$ cat src/rtl/vsrc_sweep_ctrl.sv
// vsrc_sweep_ctrl: linear sweep sequencer for a code-driven DC voltage source.
// It steps src_code from cfg_start by cfg_step for cfg_points points, waits
// cfg_dwell cycles at each point, then hands the point to a measurement block
// through the smp_req/smp_ack handshake.
//
// Optional build macro VSRC_SWEEP_BIDIR_EN: after the last forward point the
// sweep retraces back to index 0 with -step (turnaround not repeated), and an
// extra output 'dir' (1 = reverse) is present.
//
// Ports:
//   clk, rst_n              clock, asynchronous active-low reset
//   start, abort            sweep start pulse, sweep abort level
//   cfg_start, cfg_step     first code, signed increment (latched at start)
//   cfg_points, cfg_dwell   point count, settle cycles per point (latched)
//   src_code, src_en        code and enable to the source/DAC model
//   smp_req, smp_ack        measurement handshake
//   idx                     current point index
//   busy, done, sat         not-idle, completion pulse, sticky clamp flag
//   dir                     sweep direction (VSRC_SWEEP_BIDIR_EN only)
module vsrc_sweep_ctrl #(
    parameter int unsigned CODE_W  = 12,
    parameter int unsigned CNT_W   = 10,
    parameter int unsigned DWELL_W = 16
) (
    input  logic               clk,
    input  logic               rst_n,
    input  logic               start,
    input  logic               abort,
    input  logic [CODE_W-1:0]  cfg_start,
    input  logic [CODE_W-1:0]  cfg_step,
    input  logic [CNT_W-1:0]   cfg_points,
    input  logic [DWELL_W-1:0] cfg_dwell,
    output logic [CODE_W-1:0]  src_code,
    output logic               src_en,
    output logic               smp_req,
    input  logic               smp_ack,
    output logic [CNT_W-1:0]   idx,
    output logic               busy,
    output logic               done,
    output logic               sat
`ifdef VSRC_SWEEP_BIDIR_EN
    ,
    output logic               dir
`endif
);

    // Two guard bits so any code plus or minus any step is represented exactly.
    localparam int unsigned SUM_W = CODE_W + 2;

    typedef enum logic [1:0] {
        S_IDLE   = 2'd0,
        S_SETTLE = 2'd1,
        S_SAMPLE = 2'd2,
        S_DONE   = 2'd3
    } state_t;

    state_t state, state_nxt;

    logic [CODE_W-1:0]  step_q, step_nxt;
    logic [CNT_W-1:0]   points_q, points_nxt;
    logic [DWELL_W-1:0] dwell_q, dwell_nxt;
    logic [DWELL_W-1:0] timer, timer_nxt;
    logic [CODE_W-1:0]  code_nxt;
    logic [CNT_W-1:0]   idx_nxt;
    logic               sat_nxt;
    logic               rev, rev_nxt;

    logic [CNT_W-1:0]   last_idx;
    logic               next_rev;
    logic               sweep_end;
    logic [SUM_W-1:0]   step_ext;
    logic [SUM_W-1:0]   code_ext;
    logic [SUM_W-1:0]   sum;
    logic [CODE_W-1:0]  code_step;
    logic               clamp;
    logic [CNT_W-1:0]   idx_step;

    assign last_idx = points_q - CNT_W'(1);

`ifdef VSRC_SWEEP_BIDIR_EN
    // Next point runs in reverse once the forward leg's last point is acked.
    assign next_rev  = rev || (!rev && (idx == last_idx));
    assign sweep_end = (idx == '0) && next_rev;
    assign dir       = rev;
`else
    assign next_rev  = 1'b0;
    assign sweep_end = (idx == last_idx);
`endif

    // Next code: wide signed sum, then clamp into the unsigned code range.
    always_comb begin
        step_ext  = {{2{step_q[CODE_W-1]}}, step_q};
        code_ext  = {2'b00, src_code};
        sum       = next_rev ? (code_ext - step_ext) : (code_ext + step_ext);
        clamp     = 1'b0;
        code_step = sum[CODE_W-1:0];
        if (sum[SUM_W-1]) begin
            code_step = '0;
            clamp     = 1'b1;
        end else if (sum[CODE_W]) begin
            code_step = '1;
            clamp     = 1'b1;
        end
        idx_step = next_rev ? (idx - CNT_W'(1)) : (idx + CNT_W'(1));
    end

    // State register.
    always_ff @(posedge clk or negedge rst_n) begin
        if (!rst_n) state <= S_IDLE;
        else        state <= state_nxt;
    end

    // Next-state logic; abort wins over ack and start.
    always_comb begin
        state_nxt = state;
        case (state)
            S_IDLE: begin
                if (start && !abort)
                    state_nxt = (cfg_points == '0) ? S_DONE : S_SETTLE;
            end
            S_SETTLE: begin
                if (abort)              state_nxt = S_IDLE;
                else if (timer == '0)   state_nxt = S_SAMPLE;
            end
            S_SAMPLE: begin
                if (abort)              state_nxt = S_IDLE;
                else if (smp_ack)       state_nxt = sweep_end ? S_DONE : S_SETTLE;
            end
            S_DONE:   state_nxt = S_IDLE;
            default:  state_nxt = S_IDLE;
        endcase
    end

    // Output/datapath next values; everything holds unless a transition acts.
    always_comb begin
        code_nxt   = src_code;
        idx_nxt    = idx;
        sat_nxt    = sat;
        timer_nxt  = timer;
        step_nxt   = step_q;
        points_nxt = points_q;
        dwell_nxt  = dwell_q;
        rev_nxt    = rev;
        case (state)
            S_IDLE: begin
                if (start && !abort) begin
                    step_nxt   = cfg_step;
                    points_nxt = cfg_points;
                    dwell_nxt  = cfg_dwell;
                    timer_nxt  = cfg_dwell;
                    idx_nxt    = '0;
                    sat_nxt    = 1'b0;
                    rev_nxt    = 1'b0;
                    if (cfg_points != '0) code_nxt = cfg_start;
                end
            end
            S_SETTLE: begin
                if (timer != '0) timer_nxt = timer - DWELL_W'(1);
            end
            S_SAMPLE: begin
                if (!abort && smp_ack && !sweep_end) begin
                    idx_nxt   = idx_step;
                    code_nxt  = code_step;
                    sat_nxt   = sat | clamp;
                    timer_nxt = dwell_q;
                    rev_nxt   = next_rev;
                end
            end
            default: ;
        endcase
    end

    // Output and datapath registers; handshake/status flags follow the next state.
    always_ff @(posedge clk or negedge rst_n) begin
        if (!rst_n) begin
            src_code <= '0;
            src_en   <= 1'b0;
            smp_req  <= 1'b0;
            idx      <= '0;
            busy     <= 1'b0;
            done     <= 1'b0;
            sat      <= 1'b0;
            step_q   <= '0;
            points_q <= '0;
            dwell_q  <= '0;
            timer    <= '0;
            rev      <= 1'b0;
        end else begin
            src_code <= code_nxt;
            src_en   <= (state_nxt == S_SETTLE) || (state_nxt == S_SAMPLE);
            smp_req  <= (state_nxt == S_SAMPLE);
            idx      <= idx_nxt;
            busy     <= (state_nxt != S_IDLE);
            done     <= (state_nxt == S_DONE);
            sat      <= sat_nxt;
            step_q   <= step_nxt;
            points_q <= points_nxt;
            dwell_q  <= dwell_nxt;
            timer    <= timer_nxt;
            rev      <= rev_nxt;
        end
    end

endmodule

$ cat config.mk
export PLATFORM = ihp-sg13g2
export DESIGN_NAME = vsrc_sweep_ctrl
export DESIGN_NICKNAME = d
export VERILOG_FILES = /design/src/rtl/vsrc_sweep_ctrl.sv
export SDC_FILE = /design/constraint.sdc
export NUM_CORES = 1
export LEC_CHECK = 0
export BUFFER_PORTS_ARGS = -buffer_cell sg13g2_buf_2
export CELL_PAD_IN_SITES_DETAIL_PLACEMENT = 0
export CELL_PAD_IN_SITES_GLOBAL_PLACEMENT = 1
export CORE_AREA = 17 17 169 157
export CTS_CLUSTER_DIAMETER = 30
export DETAILED_ROUTE_END_ITERATION = 6
export DIE_AREA = 0 0 186 174
export PLACE_DENSITY = 0.93
export SLEW_MARGIN = 20
export SYNTH_ARGS = -nofsm -noshare
export SYNTH_HDL_FRONTEND = slang
export SYNTH_SLANG_ARGS = --single-unit
$ cat constraint.sdc
create_clock -name clk -period 2.42 [get_ports clk]
set_input_delay 0.121 -clock clk [delete_from_list [all_inputs] [get_ports clk]]
set_output_delay 0.121 -clock clk [all_outputs]
set_load 0.05 [all_outputs]
$ cat ihp-sg13g2_excerpts/config.mk
# Some lines of ihp-sg13g2/config.mk
# A value set with ?= is a default, which the design's own settings replace.
export DONT_USE_CELLS += \
sg13g2_lgcp_1 \
sg13g2_sighold \
sg13g2_slgcp_1 \
sg13g2_dfrbp_2
export MIN_ROUTING_LAYER    ?= Metal2
export MAX_ROUTING_LAYER    ?= Metal5
$ cat ihp-sg13g2_excerpts/tech.lef
# Some lines of ihp-sg13g2/lef/sg13g2_tech.lef
LAYER Metal1
  TYPE ROUTING ;
  DIRECTION HORIZONTAL ;
  PITCH 0.42 ;
  WIDTH 0.16 ;
END Metal1
LAYER Metal2
  TYPE ROUTING ;
  DIRECTION VERTICAL ;
  PITCH 0.48 ;
  WIDTH 0.20 ;
END Metal2
LAYER Metal3
  TYPE ROUTING ;
  DIRECTION HORIZONTAL ;
  PITCH 0.42 ;
  WIDTH 0.20 ;
END Metal3
LAYER Metal4
  TYPE ROUTING ;
  DIRECTION VERTICAL ;
  PITCH 0.48 ;
  WIDTH 0.20 ;
END Metal4
LAYER Metal5
  TYPE ROUTING ;
  DIRECTION HORIZONTAL ;
  PITCH 0.42 ;
  WIDTH 0.20 ;
END Metal5
# Some lines of ihp-sg13g2/lef/sg13g2_stdcell.lef
SITE CoreSite
  CLASS CORE ;
  SIZE 0.48 BY 3.78 ;
END CoreSite
$ cat ihp-sg13g2_excerpts/setRC.tcl
# Some lines of ihp-sg13g2/setRC.tcl
# Resistance in kohm and capacitance in pF, per um of wire. Final timing uses extracted values instead.
set_layer_rc -layer Metal2 -resistance 2.53519E-03 -capacitance 1.69121E-04
set_layer_rc -layer Metal3 -resistance 1.54329E-03 -capacitance 1.82832E-04
set_layer_rc -layer Metal4 -resistance 6.31424E-04 -capacitance 1.66454E-04
set_layer_rc -layer Metal5 -resistance 6.84051E-04 -capacitance 8.57431E-05
set_wire_rc -signal -resistance 2.07259E-03 -capacitance 1.73072E-04
set_wire_rc -clock -resistance 2.48603E-03 -capacitance 1.44812E-04
$ cat ihp-sg13g2_excerpts/cells.lib
/* Excerpt of the cell library that the flow read, with its values unchanged. It holds, for a
   selection of cell families, the type with the most total area after synthesis (run 1). It also
   covers part of the worst setup path after layout (run 1). Delay tables are given for some arcs of
   that path, cut to the rows and columns near its slews and loads. Of an arc's conditions, only
   those that set its delay on the path are kept. Other cells, attributes and tables are omitted. */
/* ihp-sg13g2/lib/sg13g2_stdcell_typ_1p20V_25C.lib */
library (sg13g2_stdcell_typ_1p20V_25C) {
  delay_model : table_lookup;
  capacitive_load_unit (1,pf);
  leakage_power_unit : "1pW";
  time_unit : "1ns";
  voltage_unit : "1V";
  input_threshold_pct_fall : 50;
  input_threshold_pct_rise : 50;
  nom_temperature : 25;
  nom_voltage : 1.2;
  output_threshold_pct_fall : 50;
  output_threshold_pct_rise : 50;
  slew_lower_threshold_pct_fall : 20;
  slew_lower_threshold_pct_rise : 20;
  slew_upper_threshold_pct_fall : 80;
  slew_upper_threshold_pct_rise : 80;
  operating_conditions (sg13g2_stdcell_typ_1p20V_25C) {
    process : 1;
    temperature : 25;
    voltage : 1.2;
  }
  lu_table_template (TIMING_DELAY_7x7ds1) {
    variable_1 : input_net_transition;
    variable_2 : total_output_net_capacitance;
  }
  cell (sg13g2_a21oi_1) {
    area : 9.072;
    cell_leakage_power : 114.477;
    pin (Y) {
      direction : "output";
      function : "!((A1*A2)+B1)";
      timing () {
        related_pin : "B1";
        timing_sense : negative_unate;
        timing_type : combinational;
        when : "(A1 * !A2)";
        cell_fall (TIMING_DELAY_7x7ds1) {
          index_1 ("0.0186, 0.0966, 0.174");
          index_2 ("0.001, 0.0234");
          values ( \
            "0.0222611, 0.0743531", \
            "0.0440485, 0.120523", \
            "0.0556424, 0.155019" \
          );
        }
      }
    }
    pin (A1) {
      direction : "input";
      capacitance : 0.00301392;
    }
    pin (A2) {
      direction : "input";
      capacitance : 0.00304949;
    }
    pin (B1) {
      direction : "input";
      capacitance : 0.00287829;
    }
  }
  cell (sg13g2_a22oi_1) {
    area : 10.8486;
    pin (Y) {
      direction : "output";
      function : "!((A1*A2)+(B1*B2))";
      timing () {
        related_pin : "B2";
        timing_sense : negative_unate;
        timing_type : combinational;
        when : "(A1 * !A2)";
        cell_rise (TIMING_DELAY_7x7ds1) {
          index_1 ("0.0186, 0.0966, 0.174");
          index_2 ("0.001, 0.0234");
          values ( \
            "0.0488768, 0.181292", \
            "0.0767183, 0.216653", \
            "0.0944001, 0.250369" \
          );
        }
      }
    }
    pin (A1) {
      direction : "input";
      capacitance : 0.00310361;
    }
    pin (A2) {
      direction : "input";
      capacitance : 0.00309569;
    }
    pin (B1) {
      direction : "input";
      capacitance : 0.00303787;
    }
    pin (B2) {
      direction : "input";
      capacitance : 0.00301539;
    }
  }
  cell (sg13g2_buf_1) {
    area : 7.2576;
    pin (X) {
      direction : "output";
      function : "A";
      timing () {
        related_pin : "A";
        timing_sense : positive_unate;
        timing_type : combinational;
        cell_rise (TIMING_DELAY_7x7ds1) {
          index_1 ("0.174, 0.3294, 0.6408");
          index_2 ("0.0234, 0.039");
          values ( \
            "0.170779, 0.214343", \
            "0.202704, 0.246186", \
            "0.249008, 0.292117" \
          );
        }
      }
    }
    pin (A) {
      direction : "input";
      capacitance : 0.00226339;
    }
  }
  cell (sg13g2_dfrbpq_1) {
    area : 48.9888;
    cell_leakage_power : 510.516;
    pin (Q) {
      direction : "output";
      function : "IQ";
      timing () {
        related_pin : "CLK";
        timing_sense : non_unate;
        timing_type : rising_edge;
        cell_fall (TIMING_DELAY_7x7ds1) {
          index_1 ("0.0186, 0.0966");
          index_2 ("0.0234, 0.039");
          values ( \
            "0.209118, 0.243731", \
            "0.246853, 0.281603" \
          );
        }
      }
    }
    pin (CLK) {
      direction : "input";
      capacitance : 0.00276968;
    }
    pin (D) {
      direction : "input";
      capacitance : 0.00141962;
    }
    pin (RESET_B) {
      direction : "input";
      capacitance : 0.00508666;
    }
    ff (IQ,IQN) {
      clear : "RESET_B'";
      clocked_on : "CLK";
      next_state : "D";
    }
  }
  cell (sg13g2_mux2_1) {
    area : 18.144;
    cell_leakage_power : 246.339;
    pin (X) {
      direction : "output";
      function : "(!S*A0)+(S*A1)";
    }
    pin (A0) {
      direction : "input";
      capacitance : 0.00278055;
    }
    pin (A1) {
      direction : "input";
      capacitance : 0.00288461;
    }
    pin (S) {
      direction : "input";
      capacitance : 0.00505031;
    }
  }
  cell (sg13g2_o21ai_1) {
    area : 9.072;
    pin (Y) {
      direction : "output";
      function : "!((A1+A2)*B1)";
      timing () {
        related_pin : "A2";
        timing_sense : negative_unate;
        timing_type : combinational;
        cell_rise (TIMING_DELAY_7x7ds1) {
          index_1 ("0.0186, 0.0966, 0.174");
          index_2 ("0.0234, 0.039, 0.0648");
          values ( \
            "0.216364, 0.323736, 0.501108", \
            "0.251992, 0.359716, 0.537206", \
            "0.286795, 0.394957, 0.572486" \
          );
        }
      }
    }
    pin (A1) {
      direction : "input";
      capacitance : 0.00337155;
    }
    pin (A2) {
      direction : "input";
      capacitance : 0.0033406;
    }
    pin (B1) {
      direction : "input";
      capacitance : 0.00320963;
    }
  }
  cell (sg13g2_or4_1) {
    area : 14.5152;
    pin (X) {
      direction : "output";
      function : "(A+B+C+D)";
      timing () {
        related_pin : "A";
        timing_sense : positive_unate;
        timing_type : combinational;
        cell_fall (TIMING_DELAY_7x7ds1) {
          index_1 ("0.0966, 0.174");
          index_2 ("0.001, 0.0234");
          values ( \
            "0.21251, 0.299456", \
            "0.231399, 0.318971" \
          );
        }
      }
    }
    pin (A) {
      direction : "input";
      capacitance : 0.00258785;
    }
    pin (B) {
      direction : "input";
      capacitance : 0.00249715;
    }
    pin (C) {
      direction : "input";
      capacitance : 0.00246439;
    }
    pin (D) {
      direction : "input";
      capacitance : 0.00238229;
    }
  }
}
== Word level (Yosys, flattened, before mapping) ==
Index checks and enable logic that the tools add are counted.
Operators by class
  add/sub/neg operators: 4
  equal/unequal tests: 11
  muxes and demuxes: 26
  bitwise operators: 1
  reductions and logical operators: 18
Operators with widths (count)
  $mux W12: 5
  $mux W16: 3
  $pmux W16 S3: 1
  $pmux W12 S2: 1
  $mux W10: 2
  $pmux W10 S2: 1
  $logic_not A16 Y1: 1
  $reduce_bool A16 Y1: 1
  $sub A16 B1 Y16 const B: 1
  $add A13 B12 Y14: 1
  $mux W2: 7
  $add A10 B1 Y10 const B: 1
  $eq A10 B10 Y1: 1
  $logic_not A10 Y1: 1
  $reduce_bool A10 Y1: 1
  $sub A10 B1 Y10 const B: 1
  $eq A2 B2 Y1 const B: 4
  $ne A2 B2 Y1 const B: 4
  $pmux W2 S4: 1
  $reduce_and A4 Y1: 2
  $eq A2 B1 Y1 const B: 2
  $mux W1: 4
  $reduce_bool A2 Y1: 2
  $logic_and A1 B1 Y1: 3
  other kinds (8): 9
Storage, ports and cells
  register bits after elaboration: 83
  input port bits: 55

== Longest topological paths before layout ==
Gate-level depths: netlist (run 1).
  depth after elaboration: 8
  depth in mapped cells: 12
  depth with buffers taken out: 8

== Worst setup path after synthesis (run 1) ==
OpenSTA, ideal clock, no wires.
  path type: flip-flop to flip-flop
  start point: register points_q[1]
  end point: register idx[9]
  data arrival time: 1639 ps
  required time: 2302 ps
  slack: 663 ps
  stages on the path, launching flop included: 12
  buffers on the path: 3
  period minus slack after synthesis: 1757 ps
  cells stage by stage: dfrbpq_1 -> buf_16 -> or4_1 -> buf_4 -> or3_1 -> xnor2_1 -> a221oi_1 -> a21o_2 -> buf_8 -> nor4_2 -> nand3_1 -> mux2_1
On the way
  longest elaborated chain between the ends: 6
RTL lines
  from (decl): RTL line 60  | logic [CNT_W-1:0] points_q, points_nxt;
  from (signal assigned): RTL line 197  | points_q <= points_nxt;
  $sub A10 B1 Y10: RTL line 78  | assign last_idx = points_q - CNT_W'(1);
  $eq A10 B10 Y1: RTL line 87  | assign sweep_end = (idx == last_idx);
  $logic_not A1 Y1: RTL line 161  | if (!abort && smp_ack && !sweep_end) begin
  $logic_and A1 B1 Y1: RTL line 161
  $ne A2 B2 Y1 (no source line)
  $reduce_and A3 Y1 (no source line)
  to (signal assigned): RTL line 192  | idx <= idx_nxt;
  to (decl): RTL line 37  | output logic [CNT_W-1:0] idx,
Every way passes these cells.
A chain may end at the register's enable or synchronous reset.

== Worst setup path after layout (run 1) ==
  start point: register points_q[1]
  end point: register src_code[8]
On the way
  longest elaborated chain between the ends: 6
RTL lines
  $sub A10 B1 Y10: RTL line 78
  $eq A10 B10 Y1: RTL line 87
  $logic_not A1 Y1: RTL line 161
  $logic_and A1 B1 Y1: RTL line 161
  $ne A2 B2 Y1 (no source line)
  $reduce_and A4 Y1 (no source line)
  to (signal assigned): RTL line 189  | src_code <= code_nxt;
  to (decl): RTL line 33  | output logic [CODE_W-1:0] src_code,
Every way passes these cells.

== Use of the excerpt's cells after synthesis (run 1) ==
Instances and area
  dfrbpq_1: count 83, total area 4066.1 um2
  mux2_1: count 58, total area 1052.4 um2
  a21oi_1: count 53, total area 480.8 um2
  o21ai_1: count 50, total area 453.6 um2
  buf_1: count 24, total area 174.2 um2
  a22oi_1: count 14, total area 151.9 um2
  or4_1: count 1, total area 14.5 um2
  other types (31): count 303, total area 3158.9 um2
  total: count 586, total area 9552.3 um2

== Slew, load and delay along the final worst setup path (run 1) ==
Extracted parasitics: loads include the wires, and delays are computed at the effective capacitance, not at the whole load.
Launch
  path type: flip-flop to flip-flop
  launch clock arrival: 0.2931 ns
Arc by arc
  dfrbpq_1: arc CLK to Q, transitions rise to fall, wire delay to the input 0.0000 ns, input slew 0.0275 ns, load capacitance 0.0359 pF, cell delay 0.2408 ns, arrival at the output 0.5338 ns
  or4_1: arc A to X, transitions fall to fall, wire delay to the input 0.0006 ns, input slew 0.1151 ns, load capacitance 0.0216 pF, cell delay 0.2970 ns, arrival at the output 0.8314 ns
  or3_1: arc B to X, transitions fall to fall, wire delay to the input 0.0003 ns, input slew 0.1065 ns, load capacitance 0.0141 pF, cell delay 0.2029 ns, arrival at the output 1.0347 ns
  or3_1: arc B to X, transitions fall to fall, wire delay to the input 0.0001 ns, input slew 0.0675 ns, load capacitance 0.0099 pF, cell delay 0.1755 ns, arrival at the output 1.2103 ns
  a221oi_1: arc B2 to Y, transitions fall to rise, wire delay to the input 0.0000 ns, input slew 0.0534 ns, load capacitance 0.0072 pF, cell delay 0.1759 ns, arrival at the output 1.3862 ns
  a21oi_1: arc A2 to Y, transitions rise to fall, wire delay to the input 0.0001 ns, input slew 0.1555 ns, load capacitance 0.0140 pF, cell delay 0.1527 ns, arrival at the output 1.5390 ns
  o21ai_1: arc A2 to Y, transitions fall to rise, wire delay to the input 0.0001 ns, input slew 0.1182 ns, load capacitance 0.0308 pF, cell delay 0.3125 ns, arrival at the output 1.8516 ns
  buf_1: arc A to X, transitions rise to rise, wire delay to the input 0.0004 ns, input slew 0.3274 ns, load capacitance 0.0372 pF, cell delay 0.2405 ns, arrival at the output 2.0926 ns
  a21oi_1: arc B1 to Y, transitions rise to fall, wire delay to the input 0.0002 ns, input slew 0.1579 ns, load capacitance 0.0060 pF, cell delay 0.0744 ns, arrival at the output 2.1672 ns
  a22oi_1: arc B2 to Y, transitions fall to rise, wire delay to the input 0.0000 ns, input slew 0.0650 ns, load capacitance 0.0061 pF, cell delay 0.0967 ns, arrival at the output 2.2640 ns
At the end point
  data arrival time: 2.2641 ns
  required time: 2.5754 ns
  slack: 0.3113 ns

==> run summary, run 1 <==
site row count: 36
GRT Util Overall: 0.0775
Tightest Pin Transition: 0.359 ns
hold path depth: 2
pin count of the biggest net entering global routing: 17
Synth Register Bits: 83
final hold violations: 0
drt drc: 0
Initial Utilization: 0.463
Vias/cell: 6.41
slowest CP cell: o21ai_1
post-synthesis area per instance: 16.3 µm²
reg2reg start: points_q[1]
worst-path cell chain: or4_1 > or3_1 > or3_1 > a221oi_1 > a21oi_1 > o21ai_1 > buf_1 > a21oi_1 > a22oi_1
Root Buffer: buf_8
FF-to-FF setup slack: 0.31 ns
Worst-path clk slew: 0.03 ns
Setup Viol. Count Final: 0
Vias: 4,529
post-synth top area cell: dfrbpq_1
Static Leak: 676 nW
Worst Path Buf+Inv: 1
crit-path max FO: 8
Iteration-0 DRC Markers: 239
layout cell share with drive strength beyond 1: 0.157
crit share post-route: 0.871
Post-CTS Setup Bufs: 0
setup repair after global routing missed its margin: no
Hold WC Path Type: in2reg
final slew viol count: 0
area of the multi-input gates: 4740 µm²
GR Overflow Total: 0
Clock Path Buffers: 2
post-DR wirelength/cell: 26.5 µm
failing checks: max-fanout violations
PD cells: 411 nW/µm²
DRT Metal2 WL: 10,300 µm
Clock Latency Late Sink: 0.29 ns
status: finished with violations
final WL: 18,700 µm
crit path launch type: register
Final WS setup: 0.311 ns
first-pass GRT wire length: 29,600 µm
Worst R2R Path Depth: 9
syn_nets: 641
Detail Route Antenna Nets: 0
Critical Path End Type: register
H-tree levels: 4
CTS Buf Count: 17
register area: 4070 µm²
Clock Sinks: 83
Metal4 WL: 425 µm
classification of the worst setup path: reg2reg
max-fanout violation count: 1
Slew headroom: 0.857
Tap Count: 0
DP Worst Slack: 0.356 ns
CTS tree: built
core footprint: 20,600 µm²
Final Skew: 0.00410 ns
maximum VDD drop: 3700 µV
GP Congestion: 0.511
Layout Nets: 751
Area Growth Syn to Fin: 15.0%
reg-to-reg endpoint: src_code[8]
Top delay family on crit path: compound AO/OA/AOI/OAI gates
Arr. time, crit path: 2.26 ns
Post-Route Setup TNS: 0 ns
top_reg_cell synth: dfrbpq_1
Peak Freq: 474 MHz
DIE AREA: 32,400 µm²
Fill cells: 1,146
initial antenna violation count: 0
Ports: 82
post-synth top area share: 0.426
Hold EP: step_q[4]
sequential share of the synthesized area: 0.426
IO buf count: 81
Worst Min Path Start: cfg_step[4]
top cells by area, synth: dfrbpq_1 (43%), mux2_1 (11%), a21oi_1 (5.0%)
Synth cell types: 38
slowest cell delay on critical path: 0.31 ns
Worst Path Required: 2.58 ns
Die Width: 186 µm
fin crit period: 2.11 ns
post-synthesis cell count: 586
post-CTS sizing: 0
Post-DP HPWL: 14,500 µm
Max Cap Viol: 0
DR pass1 iterations: 4
overall die height: 174 µm
number of global-route vias before repair: 4,555
DR WL Metal3: 8020 µm
Syn. warnings: 1
area of the mapped netlist: 9550 µm²
n_diodes: 0
-- worst max-delay path by stage --
stage | to | depth (start not counted) | slack (ns) | from
floorplan | idx[9] | 11 | 0.66 | points_q[1]
global placement | src_code[0] | 9 | 0.43 | points_q[1]
detailed placement | src_code[8] | 9 | 0.36 | points_q[1]
CTS | src_code[8] | 9 | 0.33 | points_q[1]
global route | src_code[0] | 9 | 0.17 | points_q[1]
finish | src_code[8] | 9 | 0.31 | points_q[1]
-- power breakdown --
part / internal [mW] / total (mW) / switching (mW)
Sequential: 2.10 / 2.24 / 0.146
Combinational: 0.374 / 0.799 / 0.425
Clock: 1.00 / 1.47 / 0.462
-- cell families after synthesis --
logic type,synth area share
flip-flops,0.426
AND/OR/NAND/NOR,0.177
buffers and inverters,0.0779
XOR/XNOR,0.0562
AO/OA/AOI/OAI,0.149
multiplexers,0.114
-- sequential cells by signal, summed over array words and instances, names as in the netlist --
register and count:
idx 10, src_en 1, src_code 12, busy 1
points_q 10, done 1, sat 1, state 2
dwell_q 16, timer 16, smp_req 1, step_q 12
-- cell usage after synthesis, types with 11 or more instances --
cell      number
a21o_1        15
nor2_1        48
buf_1         24
a21oi_1       53
dfrbpq_1      83
a22oi_1       14
inv_1         34
nor2b_1       11
mux2_1        58
nand2b_1      11
o21ai_1       50
nand2_1       35
and2_1        11
xnor2_1       25
nand3_1       15
nor3_1        17
xor2_1        12
-- what timing repair did --
item / in CTS / in global routing
setup endpoints to repair: 0 / 0
hold endpoints to repair: 5 / 1
hold buffers: 5 / 1
-- area by class of cell --
class / count / share of cell area
sequential: 83 / 0.370
timing repair buffer: 133 / 0.106
inverter: 34 / 0.0169
clock inverter: 13 / 0.00644
clock buffer: 17 / 0.0682
multi-input combinational: 427 / 0.432
-- per-stage QoR --
step                instances   util  cell area (µm²)  power [mW]  hold WS (ns)
finish                    707  0.532            11000        4.51        0.0207
global placement          671  0.488            10100        3.00         0.281
CTS                       706  0.531            11000        4.52       0.00351
global route              707  0.532            11000        4.68       0.00270
floorplan                 586      -             9550        2.86         0.177
detailed placement        671  0.488            10100        3.03         0.276
-- layer usage --
| metal | share of wire | vias up | GRT usage |
|---|---|---|---|
| Metal5 | 0.00021 | - | 0 |
| Metal2 | 0.55 | 2097 | 0.197 |
| Metal1 | - | 2326 | - |
| Metal4 | 0.023 | 4 | 0.000537 |
| Metal3 | 0.43 | 102 | 0.120 |
-- placed cells by master, fill, tap and decap left out, drive strengths merged --
cell,instances
xor2,12
and2,11
nand4,7
nor2b,11
nand3b,4
inv,47
a221oi,8
a21oi,54
and4,2
or2,7
nor4,8
dlygate4sd3,6
dfrbpq,83
nor2,49
a21o,16
nand2,35
or4,1
or3,8
a22oi,14
nand3,15
and3,2
buf,144
nand2b,11
mux2,60
o21ai,50
xnor2,25
nor3,17
No activity file was read; power rests on OpenSTA's default activity.
==> inputs of run 2 (changes only) <==
--- a/config.mk
+++ b/config.mk
@@ -8,11 +8,11 @@
 export BUFFER_PORTS_ARGS = -buffer_cell sg13g2_buf_2
 export CELL_PAD_IN_SITES_DETAIL_PLACEMENT = 0
 export CELL_PAD_IN_SITES_GLOBAL_PLACEMENT = 1
-export CORE_AREA = 17 17 169 157
+export CORE_AREA = 17 17 193 178
 export CTS_CLUSTER_DIAMETER = 30
 export DETAILED_ROUTE_END_ITERATION = 6
-export DIE_AREA = 0 0 186 174
-export PLACE_DENSITY = 0.93
+export DIE_AREA = 0 0 210 195
+export PLACE_DENSITY = 0.75
 export SLEW_MARGIN = 20
 export SYNTH_ARGS = -nofsm -noshare
 export SYNTH_HDL_FRONTEND = slang
==> run 2 against run 1 <==
The flow still finishes with violations (max-fanout violations). Utilization decreased by 13 points. Die area increased by 27%. Sequential cell count unchanged. Sequential share of layout area decreased by 0.78 points. Via count decreased by 1.5%. Setup slack improved by 0.0038 ns. Count of clock-buffer cells in the layout unchanged. Clock power about the same. Global-route usage decreased by 1.5 points. Clock skew increased by 0.0058 ns. Non-clock buffer count increased by 15. Critical path type unchanged. Largest cell class unchanged. Largest power group unchanged.
==> run summary, run 2 (synthesized netlist as in run 1, its figures left out) <==
net switching power: 1.03 mW
first-pass GRT wire length: 29,600 µm
Placed Instances: 672
Area Growth Syn to Fin: 17.5%
Vias: 4,459
max-fanout violation count: 1
site row count: 42
Worst Path Buf+Inv: 1
Post-Route Setup TNS: 0 ns
number of global-route vias before repair: 4,543
n_diodes: 0
Arr. time, crit path: 2.27 ns
fin crit period: 2.10 ns
PD cells: 403 nW/µm²
GR Overflow Total: 0
Die Width: 210 µm
DP Worst Slack: 0.319 ns
internal cell power: 3.49 mW
Detail Route Antenna Nets: 0
Ports: 82
Fill cells: 1,750
Vias/cell: 6.18
clock power share: 0.326
switching share of power: 0.229
Initial Utilization: 0.343
Critical Path End Type: register
slowest cell delay on critical path: 0.33 ns
CTS Buf Count: 17
pin count of the biggest net entering global routing: 17
Iteration-0 DRC Markers: 201
initial antenna violation count: 0
Max Cap Viol: 0
maximum VDD drop: 3910 µV
Comb power frac: 0.179
layout cell share with drive strength beyond 1: 0.155
status: finished with violations
classification of the worst setup path: reg2reg
Tightest Pin Transition: 0.348 ns
Setup Viol. Count Final: 0
Hold WC Path Type: in2reg
GRT Util Overall: 0.0624
final instance area: 11,200 µm²
worst-path cell chain: or4_1 > or3_1 > or3_1 > a221oi_1 > a21oi_1 > o21ai_1 > buf_1 > a21oi_1 > a22oi_1
Clock Latency Late Sink: 0.30 ns
final WL: 19,000 µm
Root Buffer: buf_8
slowest CP cell: o21ai_1
Top Registers: dwell_q x16, timer x16
Top delay family on crit path: compound AO/OA/AOI/OAI gates
Worst-path clk slew: 0.03 ns
Overall Power: 4.53 mW
CTS tree: built
DIE AREA: 41,000 µm²
final slew viol count: 0
DR pass1 iterations: 4
Tap Count: 0
Final WS setup: 0.315 ns
crit share post-route: 0.870
Clock Path Buffers: 2
Layout Nets: 766
H-tree levels: 4
Static Leak: 1110 nW
setup repair after global routing missed its margin: no
drt drc: 0
crit-path max FO: 8
core footprint: 27,900 µm²
GP Congestion: 0.519
final hold violations: 0
Final Skew: 0.00995 ns
post-CTS sizing: 0
IO buf count: 81
dpl cell area: 10,100 µm²
Cell Count, Final, Fillers Out: 722
commonest cells after routing, fill and taps aside: dfrbpq_1 (83), buf_2 (83), mux2_1 (58)
register share of total power: 0.495
crit path launch type: register
Slew headroom: 0.861
failing checks: max-fanout violations
Worst Path Required: 2.59 ns
Post-DP HPWL: 15,000 µm
Peak Freq: 475 MHz
post-DR wirelength/cell: 26.3 µm
Clock Sinks: 83
overall die height: 195 µm
==> run 2: area by class of cell <==
type                    instances  area, µm²  share of cell area
multi-input cells             427       4740               0.423
flip-flops and latches         83       4070               0.362
repair buffers                148       1410               0.125
clock buffers                  17        749              0.0668
inverters                      34        185              0.0165
clock inverters                13       70.8             0.00631
==> run 2: final timing paths <==
kind | end | slack (ns) | startpoint | cells past startpoint
worst min register to register | sat | 0.30 | sat | 2
worst max register to register | src_code[5] | 0.32 | points_q[1] | 9
max in group asynchronous | timer[8] | 1.56 | rst_n | 4
worst max-delay path | src_code[5] | 0.32 | points_q[1] | 9
worst min-delay path | step_q[1] | 0.02 | cfg_step[1] | 2
min in group asynchronous | step_q[5] | 0.04 | rst_n | 1
==> run 2: through the flow <==
| stage | utilization | hold WS, ns |
|---|---|---|
| after floorplan | - | 0.177 |
| after global placement | 0.361 | 0.277 |
| after detailed placement | 0.361 | 0.277 |
| after CTS | 0.396 | 0.00119 |
| after global routing | 0.402 | 0.000617 |
| final | 0.402 | 0.0196 |
==> run 2: power by group through the flow <==
stage / Sequential (mW) / Combinational (mW) / Clock [mW]
after floorplan: 2.25 / 0.604 / 0
after global placement: 2.25 / 0.773 / 0
after detailed placement: 2.25 / 0.783 / 0
after CTS: 2.24 / 0.800 / 1.49
after global routing: 2.26 / 0.888 / 1.55
final: 2.24 / 0.811 / 1.48
==> run 2: per-layer routing <==
metal	wire, µm	GRT usage
Metal2	9780	0.146
Metal3	8960	0.108
Metal4	245	0
Metal5	0	0
==> run 2: what timing repair did <==
item                      4_1_cts  5_1_grt
hold buffers                   10       10
setup buffers                   0        0
hold endpoints to repair       10       10
==> inputs of run 3 (changes only) <==
==> config.mk (replaced) <==
export PLATFORM = ihp-sg13g2
export DESIGN_NAME = vsrc_sweep_ctrl
export DESIGN_NICKNAME = d
export VERILOG_FILES = /design/src/rtl/vsrc_sweep_ctrl.sv
export SDC_FILE = /design/constraint.sdc
export NUM_CORES = 1
export LEC_CHECK = 0
export ABC_AREA = 1
export BUFFER_PORTS_ARGS = -buffer_cell sg13g2_buf_1
export CELL_PAD_IN_SITES_DETAIL_PLACEMENT = 0
export CELL_PAD_IN_SITES_GLOBAL_PLACEMENT = 1
export CORE_AREA = 17 17 182 169
export CTS_CLUSTER_DIAMETER = 30
export DETAILED_ROUTE_END_ITERATION = 6
export DIE_AREA = 0 0 199 186
export PLACE_DENSITY = 0.77
export SLEW_MARGIN = 20
export SYNTH_ARGS = -nofsm -noshare
export SYNTH_HDL_FRONTEND = slang
export SYNTH_SLANG_ARGS = --single-unit
==> run 3 against run 2 <==
The run still ends with max-fanout violations unresolved. Final cell count decreased by 2.4%. Sequential share of layout area increased by 3.7 points. Final area decreased by 9.4%. Clock skew decreased by 0.0031 ns.
==> run summary, run 3 <==
Iteration-0 DRC Markers: 172
post-DR wirelength/cell: 22.9 µm
site row count: 39
slowest CP cell: dfrbpq_1
final hold violations: 0
Synth Register Bits: 83
DR pass1 iterations: 4
Worst-path clk slew: 0.03 ns
Max Cap Viol: 0
Area Growth Syn to Fin: 20.2%
first element of the critical path: timer[1]
Static Leak: 937 nW
GR Overflow Total: 0
post-synthesis mux area share: 0.0515
setup repair after global routing missed its margin: no
number of global-route vias before repair: 4,118
top-count cell post-synth: nand2_1
sequential share of the synthesized area: 0.481
post-synth top area share: 0.481
most frequent cells after synthesis: nand2_1 (105), dfrbpq_1 (83), inv_1 (62)
post-synthesis cell count: 560
initial antenna violation count: 0
slowest cell delay on critical path: 0.19 ns
crit-path max FO: 8
overall die height: 186 µm
most numerous cell on the critical path: nor2_2
GP Congestion: 0.501
post-synth top area cell: dfrbpq_1
dpl cell area: 9100 µm²
worst-path cell chain: nor2_2 > nand2_2 > nor2_2 > nand2_2 > nor2_2 > nand2_2 > nor2_2 > nand2_2 > nor2_2 > nand2_2 > nor2_2 > nand2_2 > nor2_2 > nand2b_2 > nor2_2 > o21ai_1 > nor2b_1 > buf_2 > buf_1 > o21ai_1
Synth cell types: 30
CTS Buf Count: 17
Post-DP HPWL: 13,000 µm
Clock Latency Late Sink: 0.30 ns
n_diodes: 0
Top Registers: dwell_q x16, timer x16
maximum VDD drop: 24,700 µV
Initial Utilization: 0.349
layout cell share with drive strength beyond 1: 0.0638
Die Width: 199 µm
Setup Viol. Count Final: 0
Vias/cell: 5.48
Detail Route Antenna Nets: 0
Critical Path End Type: register
Final WS setup: 0.335 ns
most common cell after layout, fill and taps aside: buf_1
top cells by area, synth: dfrbpq_1 (48%), nand2_1 (9.0%), mux2_1 (5.1%)
DIE AREA: 37,000 µm²
failing checks: max-fanout violations
classification of the worst setup path: reg2reg
top_reg_cell synth: dfrbpq_1
CTS tree: built
commonest cells after routing, fill and taps aside: buf_1 (116), nand2_1 (105), dfrbpq_1 (83)
Tap Count: 0
GRT Util Overall: 0.0621
Worst Path Buf+Inv: 2
Syn. warnings: 1
final slew viol count: 0
final instance area: 10,200 µm²
Final Skew: 0.00681 ns
pin count of the biggest net entering global routing: 17
post-synthesis area per instance: 15.1 µm²
Top delay family on crit path: simple AND/OR/NAND/NOR gates
reg2reg start: timer[1]
Root Buffer: buf_8
Ports: 82
H-tree levels: 4
Simple-Gate Fraction of Synth Area: 0.232
fin crit period: 2.09 ns
largest family of logic cells by synthesized area: simple AND/OR/NAND/NOR gates
crit path launch type: register
Tightest Pin Transition: 0.253 ns
max-fanout violation count: 1
syn_nets: 615
Worst Path Required: 2.59 ns
Peak Freq: 480 MHz
core footprint: 24,300 µm²
Worst Min Path Start: cfg_points[8]
status: finished with violations
Vias: 3,866
DP Worst Slack: 0.304 ns
complex-gate fraction of the synthesized area: 0.105
Clock Sinks: 83
crit share post-route: 0.862
IO buf count: 81
Clock Path Buffers: 2
PD cells: 452 nW/µm²
Layout Nets: 749
drt drc: 0
first-pass GRT wire length: 26,100 µm
Post-Route Setup TNS: 0 ns
Arr. time, crit path: 2.25 ns
area of the mapped netlist: 8460 µm²
Hold WC Path Type: in2reg
XOR/XNOR share of the synthesized area: 0.0618
Slew headroom: 0.899
final WL: 16,200 µm
==> run 3: cell types whose count changed in the layout (fill, tap and decap cells not counted), sizes merged, moves of 6 or more <==
| cell | before | now |
|---|---|---|
| nand2 | 35 | 113 |
| mux2 | 60 | 24 |
| inv | 47 | 76 |
| a21oi | 54 | 28 |
| a21o | 16 | 3 |
| nor2 | 49 | 60 |
| nor3 | 17 | 7 |
| or3 | 8 | 0 |
| a221oi | 8 | 1 |
| buf | 145 | 138 |
| nor4 | 8 | 1 |
| nor2b | 11 | 17 |
| or2 | 7 | 1 |
==> run 3: worst min-delay path, cell delays in order <==
cell	delay (ns)
buf_1	0.05
inv_1	0.04
o21ai_1	0.06
==> run 3: repair_timing <==
| action | CTS | global route |
|---|---|---|
| setup buffers | 0 | 0 |
| hold endpoints to repair | 12 | 3 |
| hold buffers | 12 | 3 |
| setup endpoints to repair | 0 | 4 |
| resized for setup | 0 | 2 |
==> run 3: through the flow <==
step                instances  power [mW]  hold slack [ns]  utilization
finish                    705        4.59           0.0182        0.419
global route              705        4.81         0.000888        0.419
CTS                       702        4.63         0.000885        0.417
detailed placement        660        3.14            0.285        0.375
global placement          660        3.12            0.287        0.375
floorplan                 560        2.94            0.218            -
==> run 3: cell families (layout without fill, tap and decap cells) <==
kind of cell,after synthesis,count (layout)
simple gates,240,240
compound gates,93,93
flops,83,83
buf+inv,84,229
xor+xnor,36,36
mux,24,24
==> run 3: cell type report <==
type / count / area, µm²
timing repair buffer: 136 / 1130
sequential: 83 / 4070
clock buffer: 17 / 749
multi-input combinational: 393 / 3810
fill: 1516 / 14100
inverter: 63 / 345
clock inverter: 13 / 70.8
==> run 3: power by group <==
group / switching [mW] / internal (mW)
combinational: 0.490 / 0.362
sequential: 0.119 / 2.16
clock: 0.451 / 1.01
total: 1.06 / 3.53
==> run 3: metal layers <==
metal,wire [µm],share of wire,vias up,track usage
Metal5,0,0,-,0
Metal4,183,0.011,0,0
Metal1,-,-,2149,-
Metal3,7390,0.46,35,0.102
Metal2,8600,0.53,1682,0.151
==> run 3: final timing paths <==
| kind | endpoint | slack, ns | depth (start not counted) |
|---|---|---|---|
| max | timer[3] | 0.33 | 20 |
| min | points_q[8] | 0.02 | 3 |
| max reg2reg | timer[3] | 0.33 | 20 |
| min reg2reg | dwell_q[0] | 0.30 | 2 |
| max in group asynchronous | points_q[5] | 1.60 | 4 |
| min in group asynchronous | step_q[2] | 0.18 | 1 |
